===== src/rtl/mpc_link_align_ctrl.sv =====
// MPC fiber BC0 alignment controller: resets the GTH rx buffers, waits for byte lock,
// measures each fiber's BC0 latency over two orbits and programs the per-fiber delay lines.

module mpc_align_lane (
  input  logic       clk_160,
  input  logic       soft_reset,
  input  logic       clr_i,
  input  logic       meas_i,
  input  logic       armed_i,
  input  logic       pass2_i,
  input  logic       ref_bc0_i,
  input  logic       bc0_i,
  input  logic [7:0] cnt_i,
  output logic [7:0] lat_o,
  output logic       bad_o
);
  logic       prev_q, cap1_q, cap2_q, coll_q;
  logic [7:0] lat1_q, lat2_q;
  logic       rise;

  assign rise = bc0_i & ~prev_q;

  always_ff @(posedge clk_160) begin
    if (soft_reset) begin
      prev_q <= 1'b0;
      cap1_q <= 1'b0;
      cap2_q <= 1'b0;
      coll_q <= 1'b0;
      lat1_q <= '0;
      lat2_q <= '0;
    end else begin
      prev_q <= bc0_i;
      if (clr_i) begin
        cap1_q <= 1'b0;
        cap2_q <= 1'b0;
        coll_q <= 1'b0;
      end else if (meas_i && rise) begin
        // an edge coincident with the reference cannot be assigned a latency
        if (ref_bc0_i) coll_q <= 1'b1;
        else if (armed_i && !pass2_i && !cap1_q) begin
          cap1_q <= 1'b1;
          lat1_q <= cnt_i;
        end else if (armed_i && pass2_i && !cap2_q) begin
          cap2_q <= 1'b1;
          lat2_q <= cnt_i;
        end
      end
    end
  end

  assign lat_o = lat1_q;
  assign bad_o = ~cap1_q | ~cap2_q | coll_q | (lat1_q != lat2_q);
endmodule

module mpc_link_align_ctrl #(
  parameter int          FC          = 9,
  parameter int          BUFRST_CLKS = 16,
  parameter logic [15:0] LOCK_TMO    = 16'hffff
) (
  input  logic                 clk_160,
  input  logic                 soft_reset,
  input  logic                 start,
  input  logic [FC-1:0]        fiber_enable,
  input  logic [FC-1:0]        rxbyteisaligned,
  input  logic                 ref_bc0,
  input  logic [FC-1:0]        bc0_u_af,
  input  logic [5:0]           margin,
  output logic [FC-1:0][7:0]   af_delays,
  output logic                 rxbufreset,
  output logic                 busy,
  output logic                 done,
  output logic [FC-1:0]        align_err,
  output logic                 timeout_err
);
  localparam int IW = (FC > 1) ? $clog2(FC) : 1;

  typedef enum logic [2:0] {
    IDLE, BUFRST, WAIT_ALIGN, MEAS1, MEAS2, COMPUTE, APPLY, DONE
  } state_e;

  state_e               state_q, state_d;
  logic [15:0]          tmr_q;
  logic [7:0]           cnt_q;
  logic                 armed_q;
  logic [IW-1:0]        idx_q;
  logic [7:0]           max_q;
  logic                 vld_q;
  logic [FC-1:0][5:0]   af_q;
  logic [FC-1:0]        aerr_q;
  logic                 terr_q;

  logic [FC-1:0][7:0]   lat_w, dly_w;
  logic [FC-1:0]        bad_w, err_new;
  logic [FC-1:0][5:0]   af_new;
  logic                 in_meas, pass_end, aligned, run_clr;

  assign in_meas  = (state_q == MEAS1) || (state_q == MEAS2);
  assign pass_end = in_meas && armed_q && (ref_bc0 || cnt_q == 8'hff);
  assign aligned  = &(rxbyteisaligned | ~fiber_enable);
  assign run_clr  = (state_q == IDLE) && start;

  mpc_align_lane u_lane [FC-1:0] (
    .clk_160   (clk_160),
    .soft_reset(soft_reset),
    .clr_i     (run_clr),
    .meas_i    (in_meas),
    .armed_i   (armed_q),
    .pass2_i   (state_q == MEAS2),
    .ref_bc0_i (ref_bc0),
    .bc0_i     (bc0_u_af),
    .cnt_i     (cnt_q),
    .lat_o     (lat_w),
    .bad_o     (bad_w)
  );

  always_comb begin
    state_d = state_q;
    case (state_q)
      IDLE:       if (start) state_d = BUFRST;
      BUFRST:     if (tmr_q == 16'(BUFRST_CLKS - 1)) state_d = WAIT_ALIGN;
      WAIT_ALIGN: if (aligned) state_d = MEAS1;
                  else if (tmr_q == LOCK_TMO - 16'd1) state_d = DONE;
      MEAS1:      if (pass_end) state_d = MEAS2;
      MEAS2:      if (pass_end) state_d = COMPUTE;
      COMPUTE:    if (idx_q == IW'(FC - 1)) state_d = APPLY;
      APPLY:      state_d = DONE;
      DONE:       state_d = IDLE;
      default:    state_d = IDLE;
    endcase
  end

  // delay programming; with no valid reference every enabled fiber is flagged
  always_comb begin
    dly_w   = '0;
    af_new  = '0;
    err_new = '0;
    for (int i = 0; i < FC; i++) begin
      dly_w[i]   = max_q - lat_w[i] + {2'b00, margin};
      err_new[i] = fiber_enable[i];
      if (vld_q) begin
        err_new[i] = aerr_q[i];
        if (fiber_enable[i] && !aerr_q[i]) begin
          if (dly_w[i] > 8'd63) begin
            af_new[i]  = 6'd63;
            err_new[i] = 1'b1;
          end else begin
            af_new[i] = dly_w[i][5:0];
          end
        end
      end
    end
  end

  always_ff @(posedge clk_160) begin
    if (soft_reset) state_q <= IDLE;
    else            state_q <= state_d;
  end

  always_ff @(posedge clk_160) begin
    if (soft_reset) begin
      tmr_q   <= '0;
      cnt_q   <= '0;
      armed_q <= 1'b0;
      idx_q   <= '0;
      max_q   <= '0;
      vld_q   <= 1'b0;
      af_q    <= '0;
      aerr_q  <= '0;
      terr_q  <= 1'b0;
    end else begin
      tmr_q <= (state_d != state_q || state_q == IDLE) ? 16'd0 : tmr_q + 16'd1;
      // a pass that runs out at 255 leaves the counter disarmed until the next reference
      if (in_meas) begin
        if (ref_bc0) begin
          armed_q <= 1'b1;
          cnt_q   <= '0;
        end else if (armed_q) begin
          if (cnt_q == 8'hff) armed_q <= 1'b0;
          else                cnt_q   <= cnt_q + 8'd1;
        end
      end else begin
        armed_q <= 1'b0;
        cnt_q   <= '0;
      end
      if (run_clr) begin
        aerr_q <= '0;
        terr_q <= 1'b0;
      end
      if (state_q == WAIT_ALIGN && state_d == DONE) terr_q <= 1'b1;
      if (state_q == MEAS2 && state_d == COMPUTE) begin
        aerr_q <= fiber_enable & bad_w;
        idx_q  <= '0;
        max_q  <= '0;
        vld_q  <= 1'b0;
      end
      if (state_q == COMPUTE) begin
        if (fiber_enable[idx_q] && !aerr_q[idx_q] && (!vld_q || lat_w[idx_q] > max_q)) begin
          max_q <= lat_w[idx_q];
          vld_q <= 1'b1;
        end
        idx_q <= idx_q + IW'(1);
      end
      if (state_q == APPLY) begin
        af_q   <= af_new;
        aerr_q <= err_new;
      end
    end
  end

  always_comb begin
    af_delays = '0;
    for (int i = 0; i < FC; i++) af_delays[i] = {2'b00, af_q[i]};
  end

  assign rxbufreset  = (state_q == BUFRST);
  assign busy        = (state_q != IDLE);
  assign done        = (state_q == DONE);
  assign align_err   = aerr_q;
  assign timeout_err = terr_q;
endmodule


===== config.mk =====
export PLATFORM = asap7
export DESIGN_NAME = mpc_link_align_ctrl
export DESIGN_NICKNAME = d
export VERILOG_FILES = /design/src/rtl/mpc_link_align_ctrl.sv
export SDC_FILE = /design/constraint.sdc
export NUM_CORES = 1
export LEC_CHECK = 0
export BUFFER_PORTS_ARGS = -buffer_cell BUFx2_ASAP7_75t_R
export CAP_MARGIN = 20
export CORE_MARGIN = 1.5
export CORE_UTILIZATION = 35
export CORNER = BC
export CTS_CLUSTER_SIZE = 8
export DETAILED_ROUTE_END_ITERATION = 8
export PLACE_DENSITY_LB_ADDON = 0.05
export SKIP_LAST_GASP = 1
export SYNTH_ARGS = -nofsm -noshare
export SYNTH_HDL_FRONTEND = slang
export SYNTH_SLANG_ARGS = --single-unit

===== constraint.sdc =====
# times in ps, capacitances in fF
create_clock -name clk_160 -period 1306 [get_ports clk_160]
set_input_delay 261.2 -clock clk_160 [delete_from_list [all_inputs] [get_ports clk_160]]
set_output_delay 261.2 -clock clk_160 [all_outputs]
set_load 2 [all_outputs]

Word-level counts from Yosys, hierarchy flattened
Index checks and enable logic that the tools add are counted.

word-level totals
  input port bits = 37
  bits in registers = 285

cells by class
  multiplexer cells = 84
  reduce and logical (&&, ||, !) cells = 144
  bitwise gates (word level) = 79
  order comparisons = 11
  add/sub/neg operators = 21
  equality and inequality tests = 41

operators with widths
  kind                     count
  $mux W6                  27
  $add A8 B6 Y8            9
  $gt A8 B6 Y1 const B     9
  $ne A8 B8 Y1             9
  $reduce_and A4 Y1        18
  $sub A8 B8 Y8            9
  $ne A3 B3 Y1 const B     18
  $reduce_and A3 Y1        18
  $logic_and A1 B1 Y1      45
  $reduce_and A5 Y1        9
  $not A1 Y1               40
  $mux W1                  37
  $bmux W8 S4              1
  $mux W8                  4
  $logic_not A1 Y1         30
  $mux W9                  3
  $or A1 B1 Y1             27
  $pmux W3 S8              1
  $mux W3                  7
  $reduce_and A2 Y1        10
  $eq A3 B3 Y1 const B     6
  $add A16 B1 Y16 const B  1
  $eq A16 B16 Y1 const B   1
  $eq A16 B4 Y1 const B    1
  22 further kinds         40

Longest topological paths before layout
Gate-level depths: netlist of run 1.

  depth after elaboration = 11
  mapped depth = 14

Hierarchy
A second synthesis of run 1 with hierarchy kept.

unflattened totals
  cells, all modules = 2190
  area total of the unflattened synthesis = 272.092 um^2

by module, submodules not included
  module               times used  seq. area each (um^2)  area each (um^2)  cells each
  mpc_link_align_ctrl  1           30.618                 149.270           1254
  mpc_align_lane       9           5.832                  13.647            104

Worst setup path before layout of run 1
Ideal clock, no wire load.

  path type = input-to-reg
  start point = input port margin[3]
  end point = register aerr_q[7], in the netlist align_err[7]
  required time = 1290.7 ps
  cell stages on the path = 11
  buffers on the path = 0
  slack = 731.8 ps
  arrival = 558.9 ps
  path through = INVx1 > FAx1 > INVx1 > MAJx2 > MAJx2 > MAJx2 > MAJx2 > XNOR2x2 > AND2x2 > OA211x2 > NOR2x1

on the way
  longest elaborated chain between the ends = 4

ends and longest elaborated chain
  item                         RTL line  text
  start: declaration           67        input logic [5:0] margin,
  $add A8 B6 Y8                138       dly_w[i] = max_q - lat_w[i] + {2'b00, margin};
  $gt A8 B6 Y1                 143       if (dly_w[i] > 8'd63) begin
  $ne A3 B3 Y1 (no line)       -
  $reduce_and A3 Y1 (no line)  -
  end signal: assignment       191       aerr_q <= fiber_enable & bad_w;
  end signal: assignment       205       aerr_q <= err_new;
  end: declaration             89        logic [FC-1:0] aerr_q;

Every way passes these cells.
A chain may end at the register's enable or synchronous reset.

Worst setup path in the final report of run 1
  start point = input port margin[3]
  end point = register aerr_q[8], in the netlist align_err[8]

Same word-level chain as after synthesis.

==> flow_summary.toml, run 1 <==
[outcome]
status = "complete, no violations"

[placed_design]
portBuffers = 103
placed_area_um2 = 265
pre_cts_slack_ps = 677
gp_congestion = 0.576
hpwlAfterDp_mm = 5.34

[route]
drt-total-wl_mm = 7.22
drtPass1Iterations = 4
viasPerCell = 7.72
post_drt_wl_per_cell_um = 3.16
num_vias = 17600
remaining_drc_errors = 0
postRouteAntennaNets = 0
dr.first_iter.drc_count = 402

[critical_path]
critPathMaxFanout = 9
crit_path_end_kind = "register"
start_kind = "input port"
arrival_ps = 614
required_ps = 1366
timing_worst_setup_path_type = "input port to register"

[clock_tree]
clock_path_buffers = 3
ctsHoldBuffers = 0
cts_tree = "built"
cts_max_level = 2
root_buffer = "BUFx8"
cts_setup_buffers = 0
clkLatencyLatePin_ps = 75
cts_buffers = 41
cts.clk_slew.worst_paths_ps = 8
cts-resized-gates = 0
cts_sinks = 285

[synthesis]
synth_area_leader_cell = "DFFHQNx1"
synth_most_common_cell = "DFFHQNx1"
seq_area_frac_synth_pct = 32.2
syn_inst = 1982
synth-seq-cells = 285
avgSynthCellArea_um2 = 0.130
synthFlopType = "DFFHQNx1"
synthArstFlopShare_pct = 0
yosysUniqueCellTypes = 45
synthTopCellsByCount = "285 x DFFHQNx1, 252 x INVx1, 251 x NAND2x1"
yosysWarnings = 1
yosysTopAreaCellShare_pct = 32.2
synth_area_um2 = 258
synth_top_cells_by_area = "DFFHQNx1 32%, NAND2x1 8.5%, OA211x2 7.3%, XOR2x2 6.7%, XNOR2x2 6.1%"

[power_and_ir_drop]
swShare_pct = 23.3
power_density_mw_per_mm2 = 3070
vdd.ir_drop.worst_mv = 1.53
internal_power_w = 0.000657
p_sw_w = 0.000199
power_frac_clock_pct = 51.4
leakage_nw = 198
p_total_w = 0.000857
p_seq_share_pct = 39.1
comb_power_share_pct = 9.5

[timing]
rsz0062_at_grt = "no"
tightestPinTransition_ps = 212
tns_ps = 0
slew_headroom_pct = 33.8
min_period_over_period_pct = 42.5
report.final.setup_viol = 0
layout_setup_ws_ps = 752
min_period_ps = 554
finClkSkew_ps = 9.59
fmax_mhz = 1800
final-hold-violation-count = 0
slew_viol_final = 0

[layout]
diodes = 0
drive_above_1_share_pct = 36.0
nets = 2132
syn_to_final_growth_pct = 8.07
finish.instance_area_um2 = 279

[die]
chipWidth_um = 30.2
core_area_um2 = 732
rows = 100
initial_utilization_pct = 35.3
dieHeight_um = 30.2
io_pins = 122
die-area_um2 = 910

[global_route]
grt_pass1_vias = 15300
grt_pass1_wl_mm = 10.2
grt_use_total_pct = 9.34
grt_max_degree = 155
grt_overflow_total = 0

[job]
maxCapViolCount = 0

[min_path]
hold_path.class = "register to register"
## worst paths after layout
kind / startpoint / to / slack (ps) / depth (start not counted)
setup / recovery: margin[3] / align_err[8] / 752 / 12
hold / removal: timeout_err / timeout_err / 37 / 1
setup reg to reg: max_q[1] / af_delays[20] / 838 / 12
hold reg to reg: timeout_err / timeout_err / 37 / 1
## flip-flops by register name, indices dropped and copies added, names as in the netlist
name / count
u_lane.lat2_q: 72
u_lane.lat_o: 72
af_delays: 54
tmr_q: 16
align_err: 9
u_lane.cap1_q: 9
u_lane.cap2_q: 9
u_lane.coll_q: 9
u_lane.prev_q: 9
cnt_q: 8
max_q: 8
idx_q: 4
state_q: 3
armed_q: 1
timeout_err: 1
vld_q: 1
## routing by layer
metal	vias to the layer above	track usage (%)	part of all wire (%)	routed length, µm
M1	6539	-	-	-
M2	10200	24.4	46	3340
M3	802	17.8	45	3280
M4	121	1.97	6.3	455
M5	2	1.44	2.0	142
M6	0	0	0	0
M7	-	0	0	0
## through the flow
step,hold slack [ps],util (%),std cells
floorplan,34.5,-,1999
finish,37.0,38.1,2284
global route,37.2,38.1,2284
global placement,36.3,36.2,2238
CTS,36.7,38.1,2283
detailed placement,35.9,36.2,2238
## power groups by stage
stage          Sequential (W)  Clock (W)  Combinational (W)
2_1_floorplan        0.000342          0          0.0000716
3_3_place_gp         0.000342          0          0.0000815
6_report             0.000335   0.000440          0.0000817
5_1_grt              0.000334   0.000459          0.0000855
3_5_place_dp         0.000342          0          0.0000816
4_1_cts              0.000335   0.000446          0.0000817
## critical path: stages
cell     delay [ps]
BUFx2            12
INVx1            58
FAx1             88
INVx1            20
MAJx2            23
MAJx2            20
MAJx2            18
MAJx2            19
XNOR2x2          24
AND2x2           19
OA211x2          25
NOR2x1            9
## area by class of cell
| type | instances | area [µm²] |
|---|---|---|
| tie | 18 | 0.787 |
| sequential | 285 | 83.1 |
| inverter | 255 | 11.2 |
| timing repair buffer | 110 | 8.41 |
| multi-input combinational | 1320 | 154 |
| fill | 3546 | 453 |
| clock buffer | 43 | 13.0 |
| clock inverter | 2 | 0.816 |
| tap | 251 | 7.32 |
## placed cells by master, fill, tap and decap left out, types with 22 or more instances in the layout
| cell type | instances |
|---|---|
| AND2x2 | 81 |
| AND3x1 | 40 |
| AO21x1 | 93 |
| AOI21x1 | 86 |
| BUFx16f | 38 |
| BUFx2 | 103 |
| DFFHQNx1 | 285 |
| FAx1 | 64 |
| INVx1 | 251 |
| MAJx2 | 72 |
| NAND2x1 | 251 |
| NOR2x1 | 22 |
| OA211x2 | 161 |
| OA21x2 | 26 |
| OAI21x1 | 26 |
| OR3x1 | 40 |
| OR4x1 | 47 |
| XNOR2x2 | 99 |
| XOR2x2 | 108 |
## cells by family (layout without fill, tap and decap cells)
logic type / Yosys count / count (layout) / synth area share, %
XOR/XNOR: 209 / 209 / 13.0
flip-flops: 285 / 285 / 32.2
buffers and inverters: 376 / 410 / 8.00
adder cells (fa/ha/maj): 136 / 136 / 8.72
AO/OA/AOI/OAI: 435 / 435 / 19.1
AND/OR/NAND/NOR: 540 / 540 / 19.0
other: 1 / 18 / 0.0169
Power figures use the tool's default switching activity.
==> run 2, diff against run 1 <==
Settings changed: ABC_AREA set to 1.
Clock period 1306 ps to 470 ps, I/O delays scaled along.
==> flow_summary.toml, run 2 <==
[outcome]
status = "complete, no violations"

[min_path]
hold_path.class = "input port to register"

[critical_path]
crit_family = "adder cells"
path_buf_inv = 3
worst_path_largest_cell_delay_ps = 57
critPathMaxFanout = 8
required_ps = 533
crit_path_end_kind = "register"
start_kind = "register"
crit_path_cell_trace = "INVx1 > BUFx3 > FAx1 > FAx1 > FAx1 > INVx1 > AO21x1 > NAND2x1 > NAND3x1 > AND3x1 > OAI21x1 > NAND2x1 > AOI21x1 > NAND2x1 > AOI21x1"
timing_worst_setup_path_type = "register to register"
critical-path-slowest-cell = "FAx1"
arrival_ps = 469

[timing]
tns_ps = 0
report.final.setup_viol = 0
slew_viol_final = 0
layout_setup_ws_ps = 63.6
final-hold-violation-count = 0
rsz0062_at_grt = "no"
min_period_ps = 406
tightestPinTransition_ps = 163
finClkSkew_ps = 7.94
min_period_over_period_pct = 86.5
fmax_mhz = 2460
slew_headroom_pct = 48.9

[clock_tree]
clkLatencyLatePin_ps = 74
cts_sinks = 285
cts_tree = "built"
cts_buffers = 41
cts_max_level = 2
root_buffer = "BUFx8"
clock_path_buffers = 3
cts.clk_slew.worst_paths_ps = 9
cts_setup_buffers = 0
ctsHoldBuffers = 0
cts-resized-gates = 0

[die]
chipWidth_um = 31.0
rows = 103
die-area_um2 = 961
initial_utilization_pct = 35.3
dieHeight_um = 31.0
io_pins = 122
core_area_um2 = 778

[synthesis]
synth_most_common_cell = "INVx1"
synth_area_leader_cell = "DFFHQNx1"
yosysUniqueCellTypes = 40
synth_area_um2 = 274
synthArstFlopShare_pct = 0
synthFlopType = "DFFHQNx1"
synth-seq-cells = 285
synth_top_cells_by_area = "DFFHQNx1 30%, AOI21x1 8.1%, XOR2x2 7.4%, NAND2x1 5.8%, INVx1 5.6%"
seq_area_frac_synth_pct = 30.3
syn_inst = 2225
yosysWarnings = 1
avgSynthCellArea_um2 = 0.123
yosysTopAreaCellShare_pct = 30.3
synthTopCellsByCount = "349 x INVx1, 285 x DFFHQNx1, 190 x AOI21x1"

[layout]
drive_above_1_share_pct = 30.6
final_cell_mix = "348 x INVx1, 285 x DFFHQNx1, 190 x AOI21x1"
final_common_cell = "INVx1"
nets = 2404
finish.instance_area_um2 = 298
syn_to_final_growth_pct = 8.64
diodes = 0

[global_route]
grt_max_degree = 71
grt_use_total_pct = 9.36
grt_overflow_total = 0
grt_pass1_vias = 17100
grt_pass1_wl_mm = 10.9

[route]
post_drt_wl_per_cell_um = 2.97
drtPass1Iterations = 4
viasPerCell = 7.37
postRouteAntennaNets = 0
route.m3.wl_mm = 3.53
drt-total-wl_mm = 7.61
num_vias = 18900
remaining_drc_errors = 0
drt-m2-wl_mm = 3.46
m4WireLength_um = 447
topRoutingLayerUsed = "M5"
dr.first_iter.drc_count = 367

[power_and_ir_drop]
comb_power_share_pct = 10.8
internal_power_w = 0.00182
power_frac_clock_pct = 50.8
leakage_nw = 206
vdd.ir_drop.worst_mv = 4.03
power_density_mw_per_mm2 = 8130
swShare_pct = 24.7
p_seq_share_pct = 38.4
p_sw_w = 0.000599

[placed_design]
hpwlAfterDp_mm = 5.90
placed_area_um2 = 284
pre_cts_slack_ps = 45.1
portBuffers = 103
gp_congestion = 0.597

[job]
maxCapViolCount = 0
run 2: metrics by stage:
step | utilization, % | cells | hold WS (ps) | total power (W)
after floorplan | - | 2242 | 36.4 | 0.00118
after global placement | 36.5 | 2518 | 37.4 | 0.00121
after detailed placement | 36.5 | 2518 | 37.7 | 0.00121
after CTS | 38.3 | 2563 | 27.8 | 0.00244
after global routing | 38.3 | 2563 | 28.6 | 0.00249
final | 38.3 | 2563 | 35.0 | 0.00242
run 2: cell families after synthesis:
| group | share of synthesized area, % |
|---|---|
| xor+xnor | 10.8 |
| flops | 30.3 |
| buf+inv | 9.16 |
| compound gates | 26.5 |
| simple gates | 18.2 |
| other cells | 0.0159 |
| fa+ha+maj | 5.00 |
run 2: worst paths after layout:
path	start	endpoint	slack, ps	cells past startpoint
setup / recovery	max_q[1]	align_err[2]	64	15
hold / removal	bc0_u_af[7]	u_lane[7].prev_q	35	2
setup reg to reg	max_q[1]	align_err[2]	64	15
hold reg to reg	u_lane[7].lat2_q[7]	u_lane[7].lat2_q[7]	38	1
run 2: power by group through the flow:
stage | clock network (W) | registers, W | logic, W
final | 0.00123 | 0.000929 | 0.000262
after global routing | 0.00129 | 0.000928 | 0.000276
after floorplan | 0 | 0.000950 | 0.000231
after CTS | 0.00125 | 0.000929 | 0.000264
after detailed placement | 0 | 0.000951 | 0.000264
after global placement | 0 | 0.000951 | 0.000263
run 2: cell type report:
class                           instances  area, µm²
Clock buffer                           42       12.7
Clock inverter                          3       1.37
Fill cell                            3926        480
Inverter                              354       15.6
Multi-Input combinational cell       1463        166
Sequential cell                       285       83.1
Tap cell                              258       7.52
Tie cell                               18      0.787
Timing Repair Buffer                  140       10.9
run 2: metal layers:
metal / global-route usage, % / vias to the layer above
M7: 0 / -
M6: 0 / 0
M5: 1.67 / 0
M4: 1.87 / 126
M3: 18.2 / 756
M2: 23.8 / 10800
M1: - / 7195
run 2: worst register-to-register path: cells and delay by family (launching register included):
family                   cells  stage delay (ps)
flip-flops                   1               39
adder cells (fa/ha/maj)      3              133
AO/OA/AOI/OAI                4               55
buffers and inverters        3               93
AND/OR/NAND/NOR              5               76
==> run 3, diff against run 2 <==
Settings changed: CTS_BUF_LIST set to BUFx8_ASAP7_75t_R, SLEW_MARGIN set to 30.
==> flow_summary.toml, run 3 (same netlist as run 2, synthesis figures left out) <==
[layout]
drive_above_1_share_pct = 30.6
diodes = 0
fin_cells = 2565
syn_to_final_growth_pct = 6.39
nets = 2404
final_cell_mix = "351 x INVx1, 285 x DFFHQNx1, 190 x AOI21x1"
final_common_cell = "INVx1"
final_core_util_pct = 37.5

[route]
num_vias = 19000
drtPass1Iterations = 4
postRouteAntennaNets = 0
viasPerCell = 7.40
dr.first_iter.drc_count = 391
post_drt_wl_per_cell_um = 2.97
drt-total-wl_mm = 7.62
remaining_drc_errors = 0

[clock_tree]
cts_buffers = 41
cts.clk_slew.worst_paths_ps = 12
root_buffer = "BUFx8"
cts_sinks = 285
ctsHoldBuffers = 0
cts_tree = "built"
cts_max_level = 2
cts-resized-gates = 0
clkLatencyLatePin_ps = 67
clock_path_buffers = 3
cts_setup_buffers = 0

[critical_path]
timing.rr.start = "max_q[1]"
arrival_ps = 464
worst_path_largest_cell_delay_ps = 57
crit_path_end_kind = "register"
crit_path_cell_trace = "INVx1 > BUFx3 > FAx1 > FAx1 > FAx1 > INVx1 > AO21x1 > NAND2x1 > NAND3x1 > AND3x1 > OAI21x1 > NAND2x1 > AOI21x1 > NAND2x1 > AOI21x1"
r2r_end = "align_err[2]"
critPathMaxFanout = 8
startpoint = "max_q[1]"
reg2reg_depth = 15
start_kind = "register"
critical-path-slowest-cell = "FAx1"
required_ps = 534
timing_worst_setup_path_type = "register to register"
rrSetupSlack_ps = 70

[job]
maxCapViolCount = 0

[die]
core_area_um2 = 778
rows = 103
initial_utilization_pct = 35.3
io_pins = 122
chipWidth_um = 31.0
die-area_um2 = 961
dieHeight_um = 31.0

[timing]
min_period_over_period_pct = 85.1
layout_setup_ws_ps = 70.0
rsz0062_at_grt = "no"
slew_viol_final = 0
tightestPinTransition_ps = 164
report.final.setup_viol = 0
slew_headroom_pct = 48.8
fmax_mhz = 2500
finClkSkew_ps = 4.52
tns_ps = 0
min_period_ps = 400
final-hold-violation-count = 0

[power_and_ir_drop]
power_density_mw_per_mm2 = 6630
leakage_nw = 199
vdd.ir_drop.worst_mv = 2.27

[placed_design]
pre_cts_slack_ps = 45.1
gp_congestion = 0.597
dp.cells = 2518
portBuffers = 103
hpwlAfterDp_mm = 5.90

[global_route]
grt_overflow_total = 0
grt_pass1_wl_mm = 11.0
grt_pass1_vias = 17000
grt_max_degree = 71
grt_use_total_pct = 9.37

[min_path]
holdPathEnd = "u_lane[7].lat2_q[7]"
whs_path_depth = 1
hold_path.class = "register to register"
hp-start = "u_lane[7].lat2_q[7]"

[outcome]
status = "complete, no violations"
==> run 3: cell count changes in the layout (fill, tap and decap cells not counted), sizes merged <==
cell     delta
INV         +5
CKINVDC     -2
BUF         -1
==> run 3: critical path, delay by kind of cell (launching register included) <==
family	cells	cell delay [ps]
buffers and inverters	3	92
and+or+nand+nor	5	75
AOI/OAI and AO/OA	4	54
adders and majority gates	3	128
DFF	1	40
==> run 3: where the power goes <==
group | internal (W) | leakage (nW) | switching (W)
clock network | 0.000399 | 6.57 | 0.000351
logic | 0.000116 | 145 | 0.000146
registers | 0.000921 | 47.0 | 0.00000342
total | 0.00144 | 199 | 0.000500
==> run 3: per-stage QoR <==
step           area (µm²)  power (W)  hold WS (ps)
2_1_floorplan         275    0.00118          36.4
3_3_place_gp          284    0.00121          37.4
3_5_place_dp          284    0.00121          37.7
4_1_cts               292    0.00195          35.9
5_1_grt               292    0.00200          35.7
6_report              292    0.00194          37.8
==> run 3: metal layers <==
metal / track usage, % / up-vias / wire [µm]
M1: - / 7199 / -
M2: 23.9 / 10900 / 3480
M3: 18.2 / 758 / 3540
M4: 1.72 / 134 / 424
M5: 1.76 / 0 / 180
M6: 0 / 0 / 0
M7: 0 / - / 0
==> run 3: area by class of cell <==
cell class,count,area [µm²]
clock buffer,41,7.17
clock inverter,6,0.685
fill,3938,486
inverter,354,15.6
multi-input combinational,1463,166
sequential,285,83.1
tap,258,7.52
tie,18,0.787
timing repair buffer,140,10.9
==> run 3: how the worst max path moves through the flow <==
| stage | end | slack [ps] | depth (start not counted) |
|---|---|---|---|
| 2_1_floorplan | af_delays[56] | 62 | 12 |
| 3_3_place_gp | align_err[5] | 47 | 15 |
| 3_5_place_dp | align_err[5] | 45 | 15 |
| 4_1_cts | align_err[2] | 67 | 15 |
| 5_1_grt | align_err[3] | 47 | 15 |
| 6_report | align_err[2] | 70 | 15 |
